<file path="src/rtl/div_pkg.sv">
// Shared types and constants for the divider issue/collect stage.
package div_pkg;

  localparam int unsigned DATA_W     = 8;
  localparam int unsigned DIVIDEND_W = 16;
  localparam int unsigned CNT_W      = 4;
  localparam int unsigned BYTE_CNT_W = 2;

  typedef enum logic [1:0] {
    COLLECT = 2'd0,
    WAIT    = 2'd1,
    RESULT  = 2'd2
  } div_state_t;

  localparam logic [BYTE_CNT_W-1:0] BYTE_HI  = 2'd0;
  localparam logic [BYTE_CNT_W-1:0] BYTE_LO  = 2'd1;
  localparam logic [BYTE_CNT_W-1:0] BYTE_DIV = 2'd2;

  localparam logic [DATA_W-1:0] DIV_ERR_Q = 8'hFF;
  localparam logic [DATA_W-1:0] OVF_ERR_R = 8'hFF;

  typedef struct packed {
    logic [DATA_W-1:0] quotient;
    logic [DATA_W-1:0] remainder;
    logic              div0;
    logic              ovf;
  } div_res_t;

  // Quotient fits in 8 bits iff dividend < divisor * 256, i.e. dividend[15:8] < divisor.
  function automatic logic div_fits(input logic [DIVIDEND_W-1:0] dividend,
                                    input logic [DATA_W-1:0]     divisor);
    return dividend < {divisor, 8'h00};
  endfunction

endpackage

</file>
<file path="src/rtl/div_issue_ctrl_if.sv">
// Operand bus, divider connection and result handshake of the divider issue stage.
interface div_issue_ctrl_if;
  import div_pkg::*;

  logic                  in_valid;
  logic                  in_ready;
  logic [DATA_W-1:0]     in_data;
  logic [DIVIDEND_W-1:0] div_dividend;
  logic [DATA_W-1:0]     div_divisor;
  logic [DATA_W-1:0]     div_quotient;
  logic [DATA_W-1:0]     div_remainder;
  logic                  res_valid;
  logic                  res_ready;
  logic [DATA_W-1:0]     res_quotient;
  logic [DATA_W-1:0]     res_remainder;
  logic                  res_div0;
  logic                  res_ovf;
  logic                  busy;

  modport slave (
    input  in_valid, in_data, div_quotient, div_remainder, res_ready,
    output in_ready, div_dividend, div_divisor, res_valid,
           res_quotient, res_remainder, res_div0, res_ovf, busy
  );

  modport master (
    output in_valid, in_data, div_quotient, div_remainder, res_ready,
    input  in_ready, div_dividend, div_divisor, res_valid,
           res_quotient, res_remainder, res_div0, res_ovf, busy
  );

endinterface

</file>
<file path="src/rtl/div_settle_counter.sv">
// Loadable down-counter timing the divider settle window.
module div_settle_counter
  import div_pkg::*;
(
  input  logic             clk,
  input  logic             rst,
  input  logic             load,
  input  logic [CNT_W-1:0] load_val,
  input  logic             dec,
  output logic [CNT_W-1:0] cnt,
  output logic             zero_c
);

  assign zero_c = (cnt == '0);

  always_ff @(posedge clk) begin
    if (rst) begin
      cnt <= '0;
    end else if (load) begin
      cnt <= load_val;
    end else if (dec && !zero_c) begin
      cnt <= cnt - CNT_W'(1);
    end
  end

endmodule

</file>
<file path="src/rtl/div_issue_ctrl.sv">
// Collects dividend/divisor bytes, screens div0/overflow, waits for the divider
// to settle and holds the captured result until the consumer takes it.
module div_issue_ctrl
  import div_pkg::*;
#(
  parameter int unsigned DIV_LATENCY = 2
) (
  input  logic            clk,
  input  logic            rst,
  div_issue_ctrl_if.slave bus
);

  div_state_t             state;
  logic [BYTE_CNT_W-1:0]  byte_cnt;
  logic [DATA_W-1:0]      hi_q;
  logic [DATA_W-1:0]      lo_q;
  logic [DIVIDEND_W-1:0]  dividend_q;
  logic [DATA_W-1:0]      divisor_q;
  div_res_t               res_q;
  logic                   res_valid_q;
  logic                   in_ready_q;
  logic                   busy_q;

  logic                   in_fire_c;
  logic                   last_byte_c;
  logic [DIVIDEND_W-1:0]  dividend_c;
  logic                   cnt_load_c;
  logic [CNT_W-1:0]       wait_cnt;
  logic                   wait_zero_c;

  assign in_fire_c   = bus.in_valid && in_ready_q;
  assign last_byte_c = in_fire_c && (byte_cnt == BYTE_DIV);
  assign dividend_c  = {hi_q, lo_q};
  assign cnt_load_c  = last_byte_c && (bus.in_data != '0) && div_fits(dividend_c, bus.in_data);

  div_settle_counter u_settle (
    .clk      (clk),
    .rst      (rst),
    .load     (cnt_load_c),
    .load_val (CNT_W'(DIV_LATENCY - 1)),
    .dec      (state == WAIT),
    .cnt      (wait_cnt),
    .zero_c   (wait_zero_c)
  );

  always_ff @(posedge clk) begin
    if (rst) begin
      state       <= COLLECT;
      byte_cnt    <= BYTE_HI;
      hi_q        <= '0;
      lo_q        <= '0;
      dividend_q  <= '0;
      divisor_q   <= '0;
      res_q       <= '0;
      res_valid_q <= 1'b0;
      in_ready_q  <= 1'b1;
      busy_q      <= 1'b0;
    end else begin
      case (state)
        COLLECT: begin
          if (in_fire_c) begin
            busy_q <= 1'b1;
            case (byte_cnt)
              BYTE_HI: begin
                hi_q     <= bus.in_data;
                byte_cnt <= BYTE_LO;
              end
              BYTE_LO: begin
                lo_q     <= bus.in_data;
                byte_cnt <= BYTE_DIV;
              end
              default: begin
                byte_cnt   <= BYTE_HI;
                dividend_q <= dividend_c;
                divisor_q  <= bus.in_data;
                in_ready_q <= 1'b0;
                // Error results skip the divider entirely; div0 outranks overflow.
                if (bus.in_data == '0) begin
                  res_q       <= '{quotient: DIV_ERR_Q, remainder: lo_q, div0: 1'b1, ovf: 1'b0};
                  res_valid_q <= 1'b1;
                  state       <= RESULT;
                end else if (!div_fits(dividend_c, bus.in_data)) begin
                  res_q       <= '{quotient: DIV_ERR_Q, remainder: OVF_ERR_R, div0: 1'b0, ovf: 1'b1};
                  res_valid_q <= 1'b1;
                  state       <= RESULT;
                end else begin
                  state <= WAIT;
                end
              end
            endcase
          end
        end
        WAIT: begin
          if (wait_zero_c) begin
            res_q       <= '{quotient: bus.div_quotient, remainder: bus.div_remainder,
                             div0: 1'b0, ovf: 1'b0};
            res_valid_q <= 1'b1;
            state       <= RESULT;
          end
        end
        RESULT: begin
          if (bus.res_ready) begin
            res_valid_q <= 1'b0;
            in_ready_q  <= 1'b1;
            busy_q      <= 1'b0;
            state       <= COLLECT;
          end
        end
        default: begin
          state <= COLLECT;
        end
      endcase
    end
  end

  assign bus.in_ready      = in_ready_q;
  assign bus.div_dividend  = dividend_q;
  assign bus.div_divisor   = divisor_q;
  assign bus.res_valid     = res_valid_q;
  assign bus.res_quotient  = res_q.quotient;
  assign bus.res_remainder = res_q.remainder;
  assign bus.res_div0      = res_q.div0;
  assign bus.res_ovf       = res_q.ovf;
  assign bus.busy          = busy_q;

endmodule

</file>
<file path="src/flat_wrapper.sv">
// flat-port wrapper written by rule: the top's interface ports become plain ports
module div_issue_ctrl_flat import div_pkg::*;
#(
  parameter int unsigned DIV_LATENCY = 2
)
  (clk, rst, bus_in_valid, bus_in_data, bus_div_quotient, bus_div_remainder, bus_res_ready, bus_in_ready, bus_div_dividend, bus_div_divisor, bus_res_valid, bus_res_quotient, bus_res_remainder, bus_res_div0, bus_res_ovf, bus_busy);
  div_issue_ctrl_if bus_i ();
  input  logic clk;
  input  logic rst;
  input wire logic [$bits(bus_i.in_valid)-1:0] bus_in_valid;
  input wire logic [$bits(bus_i.in_data)-1:0] bus_in_data;
  input wire logic [$bits(bus_i.div_quotient)-1:0] bus_div_quotient;
  input wire logic [$bits(bus_i.div_remainder)-1:0] bus_div_remainder;
  input wire logic [$bits(bus_i.res_ready)-1:0] bus_res_ready;
  output wire logic [$bits(bus_i.in_ready)-1:0] bus_in_ready;
  output wire logic [$bits(bus_i.div_dividend)-1:0] bus_div_dividend;
  output wire logic [$bits(bus_i.div_divisor)-1:0] bus_div_divisor;
  output wire logic [$bits(bus_i.res_valid)-1:0] bus_res_valid;
  output wire logic [$bits(bus_i.res_quotient)-1:0] bus_res_quotient;
  output wire logic [$bits(bus_i.res_remainder)-1:0] bus_res_remainder;
  output wire logic [$bits(bus_i.res_div0)-1:0] bus_res_div0;
  output wire logic [$bits(bus_i.res_ovf)-1:0] bus_res_ovf;
  output wire logic [$bits(bus_i.busy)-1:0] bus_busy;
  assign bus_i.in_valid = bus_in_valid;
  assign bus_i.in_data = bus_in_data;
  assign bus_i.div_quotient = bus_div_quotient;
  assign bus_i.div_remainder = bus_div_remainder;
  assign bus_i.res_ready = bus_res_ready;
  assign bus_in_ready = bus_i.in_ready;
  assign bus_div_dividend = bus_i.div_dividend;
  assign bus_div_divisor = bus_i.div_divisor;
  assign bus_res_valid = bus_i.res_valid;
  assign bus_res_quotient = bus_i.res_quotient;
  assign bus_res_remainder = bus_i.res_remainder;
  assign bus_res_div0 = bus_i.res_div0;
  assign bus_res_ovf = bus_i.res_ovf;
  assign bus_busy = bus_i.busy;
  div_issue_ctrl #(.DIV_LATENCY(DIV_LATENCY)) u_core (.clk(clk), .rst(rst), .bus(bus_i));
endmodule
</file>
<file path="config.mk">
export PLATFORM = asap7
export DESIGN_NAME = div_issue_ctrl_flat
export DESIGN_NICKNAME = d
export VERILOG_FILES = /design/src/rtl/div_pkg.sv /design/src/rtl/div_issue_ctrl_if.sv /design/src/rtl/div_settle_counter.sv /design/src/rtl/div_issue_ctrl.sv /design/src/flat_wrapper.sv
export SDC_FILE = /design/constraint.sdc
export NUM_CORES = 1
export LEC_CHECK = 0
export BUFFER_PORTS_ARGS = -buffer_cell BUFx2_ASAP7_75t_R
export CORE_MARGIN = 2
export CORE_UTILIZATION = 60
export CORNER = TC
export DETAILED_ROUTE_END_ITERATION = 16
export GPL_ROUTABILITY_DRIVEN = 0
export PLACE_DENSITY = 0.86
export SYNTH_ARGS = -nofsm -noshare
export SYNTH_HDL_FRONTEND = slang
export SYNTH_HIERARCHICAL = 1
export SYNTH_MINIMUM_KEEP_SIZE = 0
export SYNTH_SLANG_ARGS = --single-unit
</file>
<file path="constraint.sdc">
# times in ps, capacitances in fF
create_clock -name clk -period 450 [get_ports clk]
set_input_delay 45 -clock clk [delete_from_list [all_inputs] [get_ports clk]]
set_output_delay 45 -clock clk [all_outputs]
set_load 0.5 [all_outputs]
</file>
==> results.ini, run 1 <==
[worst_setup_path]
r2r_cells=6
slowest_stage=AO21x2
regToRegStartpoint=u_core/byte_cnt[1]
crit_family=compound AO/OA/AOI/OAI gates
crit_path_start_kind=flop
required_ps=499
cp_max_fo=29
endpoint_kind=flop
cp_common_cell=AND4x1
critPathBufInv=1
r2r_end=u_core/bus.res_remainder[2]
crit_cells=6
critical_path_arrival_ps=422
crit_path_end=u_core/bus.res_remainder[2]
cp_cell_sequence=INVx1, AND4x1, OAI21x1, AO21x2, NAND2x1, AND4x1
r2r_slack_ps=77
path_class=flop to flop
crit_start=u_core/byte_cnt[1]
max_stage_delay_ps=82

[route]
first_pass_iters=4
num_vias=3586
wl_m3_um=468
detail_route.wirelength.m2_um=370
top_layer_used=M5
post_drt_wl_per_cell_um=1.92
route.m4.wl_um=100
drt_iter0_drc=166
viasPerCell=6.94
drc=0
wl_um=993
drtAntennaViolNets=0

[worst_hold_path]
hp-class=input pin to flop

[floorplan]
fp.dieH_um=12.9
rows=32
core_area_um2=76.5
dieArea_um2=167
start_util_pct=62.7
die_w_um=12.9
ios=73

[placement]
io_buffers=72
dpl_worst_slack_ps=89.9
placedCellCount=501
place_hpwl_um=733

[cts]
clk_path_buf_depth=2
cts.sinks=69
clockRootBuffer=BUFx2
cts_buffers=9
post_cts_resize_count=0
htree_levels=3
postCtsSetupRepairBufs=0
cts_tree=built
clkTransAtPathRegs_ps=37
clock_latency_ps=64
holdBufCountCts=0

[finish]
drive_gt1_share_pct=37.1
layout_commonest_cell=BUFx2
final_util_pct=72.8
syn2layout_area_growth_pct=16.2
finalNonFillerCells=517
regArea_um2=20.1
multiInputGateArea_um2=23.0
fillers=404
num-nets-final=476
antennaDiodeCount=0
mostFrequentLayoutCells=BUFx2, DFFHQNx1, NAND2x1

[timing]
slew_headroom_pct=53.3
worst_pin_slew_ps=149
slew_violations=0
timing.final.ws_setup_ps=76.7
rsz0062_at_grt=no
setup_viol=0
tns_ps=0
finalHoldViolations=0
fin_skew_ps=5.99
finalCriticalPeriod_ps=373
timing.final.crit_share_pct=83.0
clock.fmax_mhz=2680

[grt]
grt.overflow.total=0
grt_usage_pct=7.21
grt_pass1_wl_um=1590
grt_max_degree=58
first_global_vias=3246

[job]
max_cap_viol_count=0

[logic_synthesis]
synth_area_per_cell_um2=0.125
synth_area_um2=48.0
synth_warnings=34
syn_inst=383

[power]
vdd_ir_drop_max_v=0.00271
power_mw=0.432
power_leakage_nw=53.0
powerDensity_nw_per_um2=7760

[run_status]
status=complete, no violations

==> layout make-up <==
| type | instances | share of cell area [%] |
|---|---|---|
| Clock buffer | 14 | 3.85 |
| Clock inverter | 2 | 0.262 |
| Inverter | 64 | 5.10 |
| Multi-Input combinational cell | 226 | 41.3 |
| Sequential cell | 69 | 36.1 |
| Tap cell | 64 | 3.35 |
| Tie cell | 4 | 0.314 |
| Timing Repair Buffer | 74 | 9.73 |
==> worst min-delay path by stage <==
| stage | slack, ps | cells past startpoint | from | to |
|---|---|---|---|---|
| after floorplan | 40 | 1 | rst | u_core/u_settle/cnt[3] |
| after global placement | 53 | 1 | u_core/bus.busy | u_core/bus.busy |
| after detailed placement | 54 | 1 | u_core/bus.busy | u_core/bus.busy |
| after CTS | 3 | 2 | rst | u_core/bus.res_ovf |
| after global routing | 0.3 | 2 | rst | u_core/u_settle/cnt[3] |
| final | 6 | 2 | rst | u_core/u_settle/cnt[3] |
==> where the power goes <==
part	internal [mW]	switching (mW)	total, mW
clock	0.0935	0.0675	0.161
combinational	0.0320	0.0324	0.0644
sequential	0.197	0.0103	0.207
total	0.322	0.110	0.432
==> flip-flops by register name (all words and copies together) (netlist names) <==
| name | cells |
|---|---|
| u_core/bus.div_dividend | 16 |
| u_core/hi_q | 8 |
| u_core/bus.res_div0 | 1 |
| u_core/bus.busy | 1 |
| u_core/bus.div_divisor | 8 |
| u_core/lo_q | 8 |
| u_core/bus.res_ovf | 1 |
| u_core/state | 2 |
| u_core/u_settle/cnt | 4 |
| u_core/bus.in_ready | 1 |
| u_core/bus.res_valid | 1 |
| u_core/byte_cnt | 2 |
| u_core/bus.res_remainder | 8 |
| u_core/bus.res_quotient | 8 |
==> per-layer routing <==
metal / track usage (%) / vias to the layer above
M4: 2.45 / 53
M2: 16.2 / 1860
M6: 0 / 0
M7: 0 / -
M1: - / 1406
M5: 3.10 / 0
M3: 13.7 / 267
==> worst register-to-register path, stage by stage (launching register included) <==
cell      delay (ps)
DFFHQNx1          69
INVx1             52
AND4x1            50
OAI21x1           33
AO21x2            83
NAND2x1           39
AND4x1            34
==> metrics by stage <==
stage	hold WS [ps]	instance area, µm²
finish	5.66	55.7
CTS	3.12	55.7
floorplan	39.7	48.1
global route	0.286	55.7
global placement	52.6	53.4
detailed placement	53.8	53.4
No activity file was read; power rests on OpenSTA's default activity.
==> inputs of run 2 (changes only) <==
CORE_UTILIZATION = 56   (was 60)
PLACE_DENSITY = 0.82   (was 0.86)
clock period = 360 ps   (was 450 ps; I/O delays follow)
==> results.ini, run 2 (synthesis gave the netlist of run 1 again) <==
[timing]
clock.fmax_mhz=3070  ; +15%
timing.final.ws_setup_ps=34.0  ; -42.7 ps
fin_hold_ws_ps=5.97  ; +0.306 ps
finalCriticalPeriod_ps=326  ; -47.3 ps
slew_headroom_pct=54.4  ; +1.1 points
fin_skew_ps=6.04  ; +0.0546 ps
timing.final.crit_share_pct=90.6  ; +7.6 points
rsz0062_at_grt=no
worst_pin_slew_ps=146  ; -3.63 ps
tns_ps=0  ; unchanged
finalHoldViolations=0  ; unchanged
setup_viol=0  ; unchanged
slew_violations=0  ; unchanged

[placement]
io_buffers=72  ; unchanged
dpl_worst_slack_ps=39.5  ; -50.5 ps
dpl_cell_area_um2=54.2  ; +1.5%
placedCellCount=510  ; +1.8%
place_hpwl_um=731  ; -0.27%

[worst_setup_path]
cp_cell_sequence=XNOR2x1, OR5x1, AO21x2, AO21x2, BUFx6f, NAND2x1, AND3x2
cp_max_fo=18  ; -38%
crit_path_start_kind=flop
required_ps=411  ; -88 ps
endpoint_kind=flop
critical_path_arrival_ps=377  ; -45 ps
path_class=flop to flop
max_stage_delay_ps=75  ; -7 ps
cp_common_cell=AO21x2
slowest_stage=DFFHQNx1

[route]
first_pass_iters=3  ; -1
drt_iter0_drc=146  ; -12%
top_layer_used=M5
route.m4.wl_um=91  ; -9.0%
drc=0  ; unchanged
wl_um=950  ; -4.3%
drtAntennaViolNets=0  ; unchanged
detail_route.wirelength.m2_um=371  ; +0.27%
wl_m3_um=431  ; -7.9%
num_vias=3536  ; -1.4%
post_drt_wl_per_cell_um=1.80  ; -6.5%
viasPerCell=6.68  ; -3.6%

[cts]
clockRootBuffer=BUFx2
cts.sinks=69  ; unchanged
cts_buffers=9  ; unchanged
clkTransAtPathRegs_ps=38  ; about the same
clock_latency_ps=64  ; about the same
holdBufCountCts=2  ; +2
postCtsSetupRepairBufs=0  ; unchanged
htree_levels=3  ; unchanged
cts_tree=built
clk_path_buf_depth=2  ; unchanged
post_cts_resize_count=0  ; unchanged

[finish]
num-nets-final=486  ; +2.1%
layout_commonest_cell=BUFx2
final_util_pct=69.1  ; -3.7 points
final_area_um2=56.5  ; +1.4%
largest_reg_flops=16  ; unchanged
drive_gt1_share_pct=38.4  ; +1.4 points
antennaDiodeCount=0  ; unchanged
syn2layout_area_growth_pct=17.8
finalNonFillerCells=529  ; +2.3%
mostFrequentLayoutCells=BUFx2, DFFHQNx1, NAND2x1

[grt]
grt_usage_pct=6.60  ; -0.62 points
grt.overflow.total=0  ; unchanged
grt_pass1_wl_um=1550  ; -2.3%
first_global_vias=3212  ; -1.0%
grt_max_degree=41  ; -29%

[power]
powerDensity_nw_per_um2=9310  ; +20%
power_mw=0.526  ; +22%
vdd_ir_drop_max_v=0.00327  ; +21%
power_leakage_nw=54.4  ; +2.6%

[floorplan]
ios=73  ; unchanged
start_util_pct=58.6  ; -4.0 points
fp.dieH_um=13.3  ; +2.4%
rows=33  ; +3.1%
core_area_um2=81.8  ; +6.9%
dieArea_um2=176  ; +4.9%
die_w_um=13.3  ; +2.4%

[job]
max_cap_viol_count=0  ; unchanged

[run_status]
status=complete, no violations

[worst_hold_path]
hp-class=input pin to flop

[run 2: path summary, 6_finish.rpt]
check	startpoint	to	slack, ps	depth (start not counted)
min reg2reg	u_core/bus.res_valid	u_core/bus.res_valid	52	1
min	bus_in_data[1]	u_core/bus.div_divisor[1]	6	2
max	u_core/hi_q[4]	u_core/bus.res_quotient[6]	34	7
max reg2reg	u_core/hi_q[4]	u_core/bus.res_quotient[6]	34	7
[run 2: metal layers]
layer	vias up	track usage [%]
M7	-	0
M6	0	0
M5	0	3.06
M4	52	2.14
M3	231	11.9
M2	1829	15.3
M1	1424	-
[run 2: report_power, final]
part	leakage, nW	total, mW	internal [mW]	switching, mW
combinational	36.4	0.0835	0.0423	0.0411
sequential	15.2	0.258	0.246	0.0120
clock	2.75	0.185	0.100	0.0846
total	54.4	0.526	0.389	0.138
[run 2: final cells by class]
type | instances | area [µm²]
tie cells | 4 | 0.175
repair buffers | 84 | 6.37
multi-input cells | 226 | 23.0
flip-flops and latches | 69 | 20.1
fillers | 426 | 25.3
clock inverters | 2 | 0.204
clock buffers | 14 | 1.88
well taps | 66 | 1.92
inverters | 64 | 2.84
[run 2: worst max-delay path: cells and delay by family, from the launching register on]
kind,cells,cell delay (ps)
flops,1,75
simple gates,3,90
compound gates,2,79
buf+inv,1,35
xor+xnor,1,29
==> inputs of run 3 (changes only) <==
CELL_PAD_IN_SITES_DETAIL_PLACEMENT = 0   (was not set)
CELL_PAD_IN_SITES_GLOBAL_PLACEMENT = 1   (was not set)
CORE_UTILIZATION = 43   (was 56)
PLACE_DENSITY = not set   (was 0.82)
PLACE_DENSITY_LB_ADDON = 0.1   (was not set)
==> results.ini, run 3 (synthesis gave the netlist of run 1 again) <==
[finish]
drive_gt1_share_pct=40.0  ; +1.6 points
fillers=616  ; +45%
num-nets-final=498  ; +2.5%
largest_reg_flops=16  ; unchanged
antennaDiodeCount=0  ; unchanged
layout_commonest_cell=BUFx2
mostFrequentLayoutCells=BUFx2, DFFHQNx1, NAND2x1
syn2layout_area_growth_pct=19.2
finalNonFillerCells=551  ; +4.2%
final_util_pct=53.2  ; -16 points

[worst_setup_path]
slowest_stage=DFFHQNx1
max_stage_delay_ps=80  ; +5 ps
cp_max_fo=28  ; +10
critical_path_arrival_ps=392  ; +15 ps
endpoint_kind=flop
critPathBufInv=0  ; -1
r2r_end=u_core/bus.res_remainder[3]
path_class=flop to flop
cp_common_cell=AO21x2
crit_family=simple AND/OR/NAND/NOR gates
crit_path_start_kind=flop
required_ps=413  ; +2 ps
r2r_cells=6  ; -1
cp_cell_sequence=XNOR2x1, OR4x1, AO21x2, AO21x2, NAND2x1, AND4x1
r2r_slack_ps=22  ; -12 ps
regToRegStartpoint=u_core/hi_q[3]
crit_cells=6  ; -1

[worst_hold_path]
worstHoldStart=bus_in_data[6]
hp-class=input pin to flop
hold_depth=2  ; unchanged
whs_endpoint=u_core/bus.div_divisor[6]

[floorplan]
start_util_pct=44.6  ; -14 points
dieArea_um2=212  ; +21%
rows=38  ; +15%
ios=73  ; unchanged
die_w_um=14.6  ; +9.9%
core_area_um2=107  ; +31%
fp.dieH_um=14.6  ; +9.9%

[placement]
place_hpwl_um=763  ; +4.3%
io_buffers=72  ; unchanged
dpl_worst_slack_ps=29.2  ; -10.3 ps
placedCellCount=521  ; +2.2%

[grt]
grt.overflow.total=0  ; unchanged
first_global_vias=3303  ; +2.8%
grt_pass1_wl_um=1630  ; +5.2%
grt_usage_pct=5.87  ; -0.73 points
grt_max_degree=35  ; -15%

[power]
vdd_ir_drop_max_v=0.00311  ; -4.9%
power_mw=0.501  ; -4.9%
powerDensity_nw_per_um2=8750  ; -6.0%
power_leakage_nw=54.3  ; -0.19%

[cts]
post_cts_resize_count=0  ; unchanged
htree_levels=3  ; unchanged
clock_latency_ps=66  ; +2 ps
cts_buffers=9  ; unchanged
clkTransAtPathRegs_ps=41  ; +3 ps
clockRootBuffer=BUFx2
cts.sinks=69  ; unchanged
cts_tree=built
clk_path_buf_depth=2  ; unchanged

[route]
num_vias=3537  ; +0.028%
drt_iter0_drc=136  ; -6.8%
viasPerCell=6.42  ; -4.0%
drc=0  ; unchanged
first_pass_iters=4  ; +1
drtAntennaViolNets=0  ; unchanged
post_drt_wl_per_cell_um=1.85  ; +3.0%
wl_um=1020  ; +7.3%

[timing]
setup_viol=0  ; unchanged
slew_headroom_pct=52.8  ; -1.6 points
clock.fmax_mhz=2960  ; -3.6%
finalCriticalPeriod_ps=338  ; +12.2 ps
worst_pin_slew_ps=151  ; +5.25 ps
finalHoldViolations=0  ; unchanged
timing.final.ws_setup_ps=21.8  ; -12.2 ps
rsz0062_at_grt=no
timing.final.crit_share_pct=93.9  ; +3.4 points
slew_violations=0  ; unchanged
fin_skew_ps=6.97  ; +0.932 ps
tns_ps=0  ; unchanged

[job]
max_cap_viol_count=0  ; unchanged

[run_status]
status=complete, no violations

-- run 3: area by class of cell --
type	count	area, µm²	share of cell area (%)
clock buffers	11	1.21	2.12
clock inverters	5	0.481	0.841
inverters	64	2.84	4.97
multi-input cells	226	23.0	40.2
flip-flops and latches	69	20.1	35.2
well taps	76	2.22	3.87
tie cells	4	0.175	0.306
repair buffers	96	7.14	12.5
-- run 3: worst max path at each step --
stage	startpoint	end	slack [ps]
5_1_grt	u_core/hi_q[3]	u_core/bus.res_remainder[4]	11
3_3_place_gp	u_core/hi_q[4]	u_core/bus.res_ovf	31
6_report	u_core/hi_q[3]	u_core/bus.res_remainder[3]	22
2_1_floorplan	u_core/u_settle/cnt[1]	u_core/bus.res_quotient[0]	58
3_5_place_dp	u_core/hi_q[7]	u_core/bus.res_remainder[3]	29
4_1_cts	u_core/hi_q[3]	u_core/bus.res_ovf	22
-- run 3: what timing repair did --
item,in CTS,in global routing
hold buffers,3,11
setup buffers,0,0
endpoints found under the hold margin,10,19
-- run 3: power breakdown --
| group | leakage (nW) | internal [mW] | switching (mW) |
|---|---|---|---|
| registers | 15.2 | 0.246 | 0.0124 |
| clock network | 2.05 | 0.0655 | 0.0921 |
| logic | 37.0 | 0.0437 | 0.0411 |
-- run 3: metal layers --
metal  vias to the layer above  part of all wire, %  routed length, µm  GRT usage, %
M2                        1881                   44                447          13.3
M7                           -                    0                  0             0
M4                          52                  7.2                 73          2.38
M3                         150                   43                441          10.3
M6                           0                    0                  0             0
M5                           0                  5.6                 57          2.95
M1                        1454                    -                  -             -
-- run 3: through the flow --
step                      hold WS (ps)  area [µm²]
after detailed placement          52.7        54.5
final                             7.33        57.2
after global placement            52.7        54.5
after CTS                        0.574        56.4
after global routing             0.136        57.2
after floorplan                   30.7        48.1
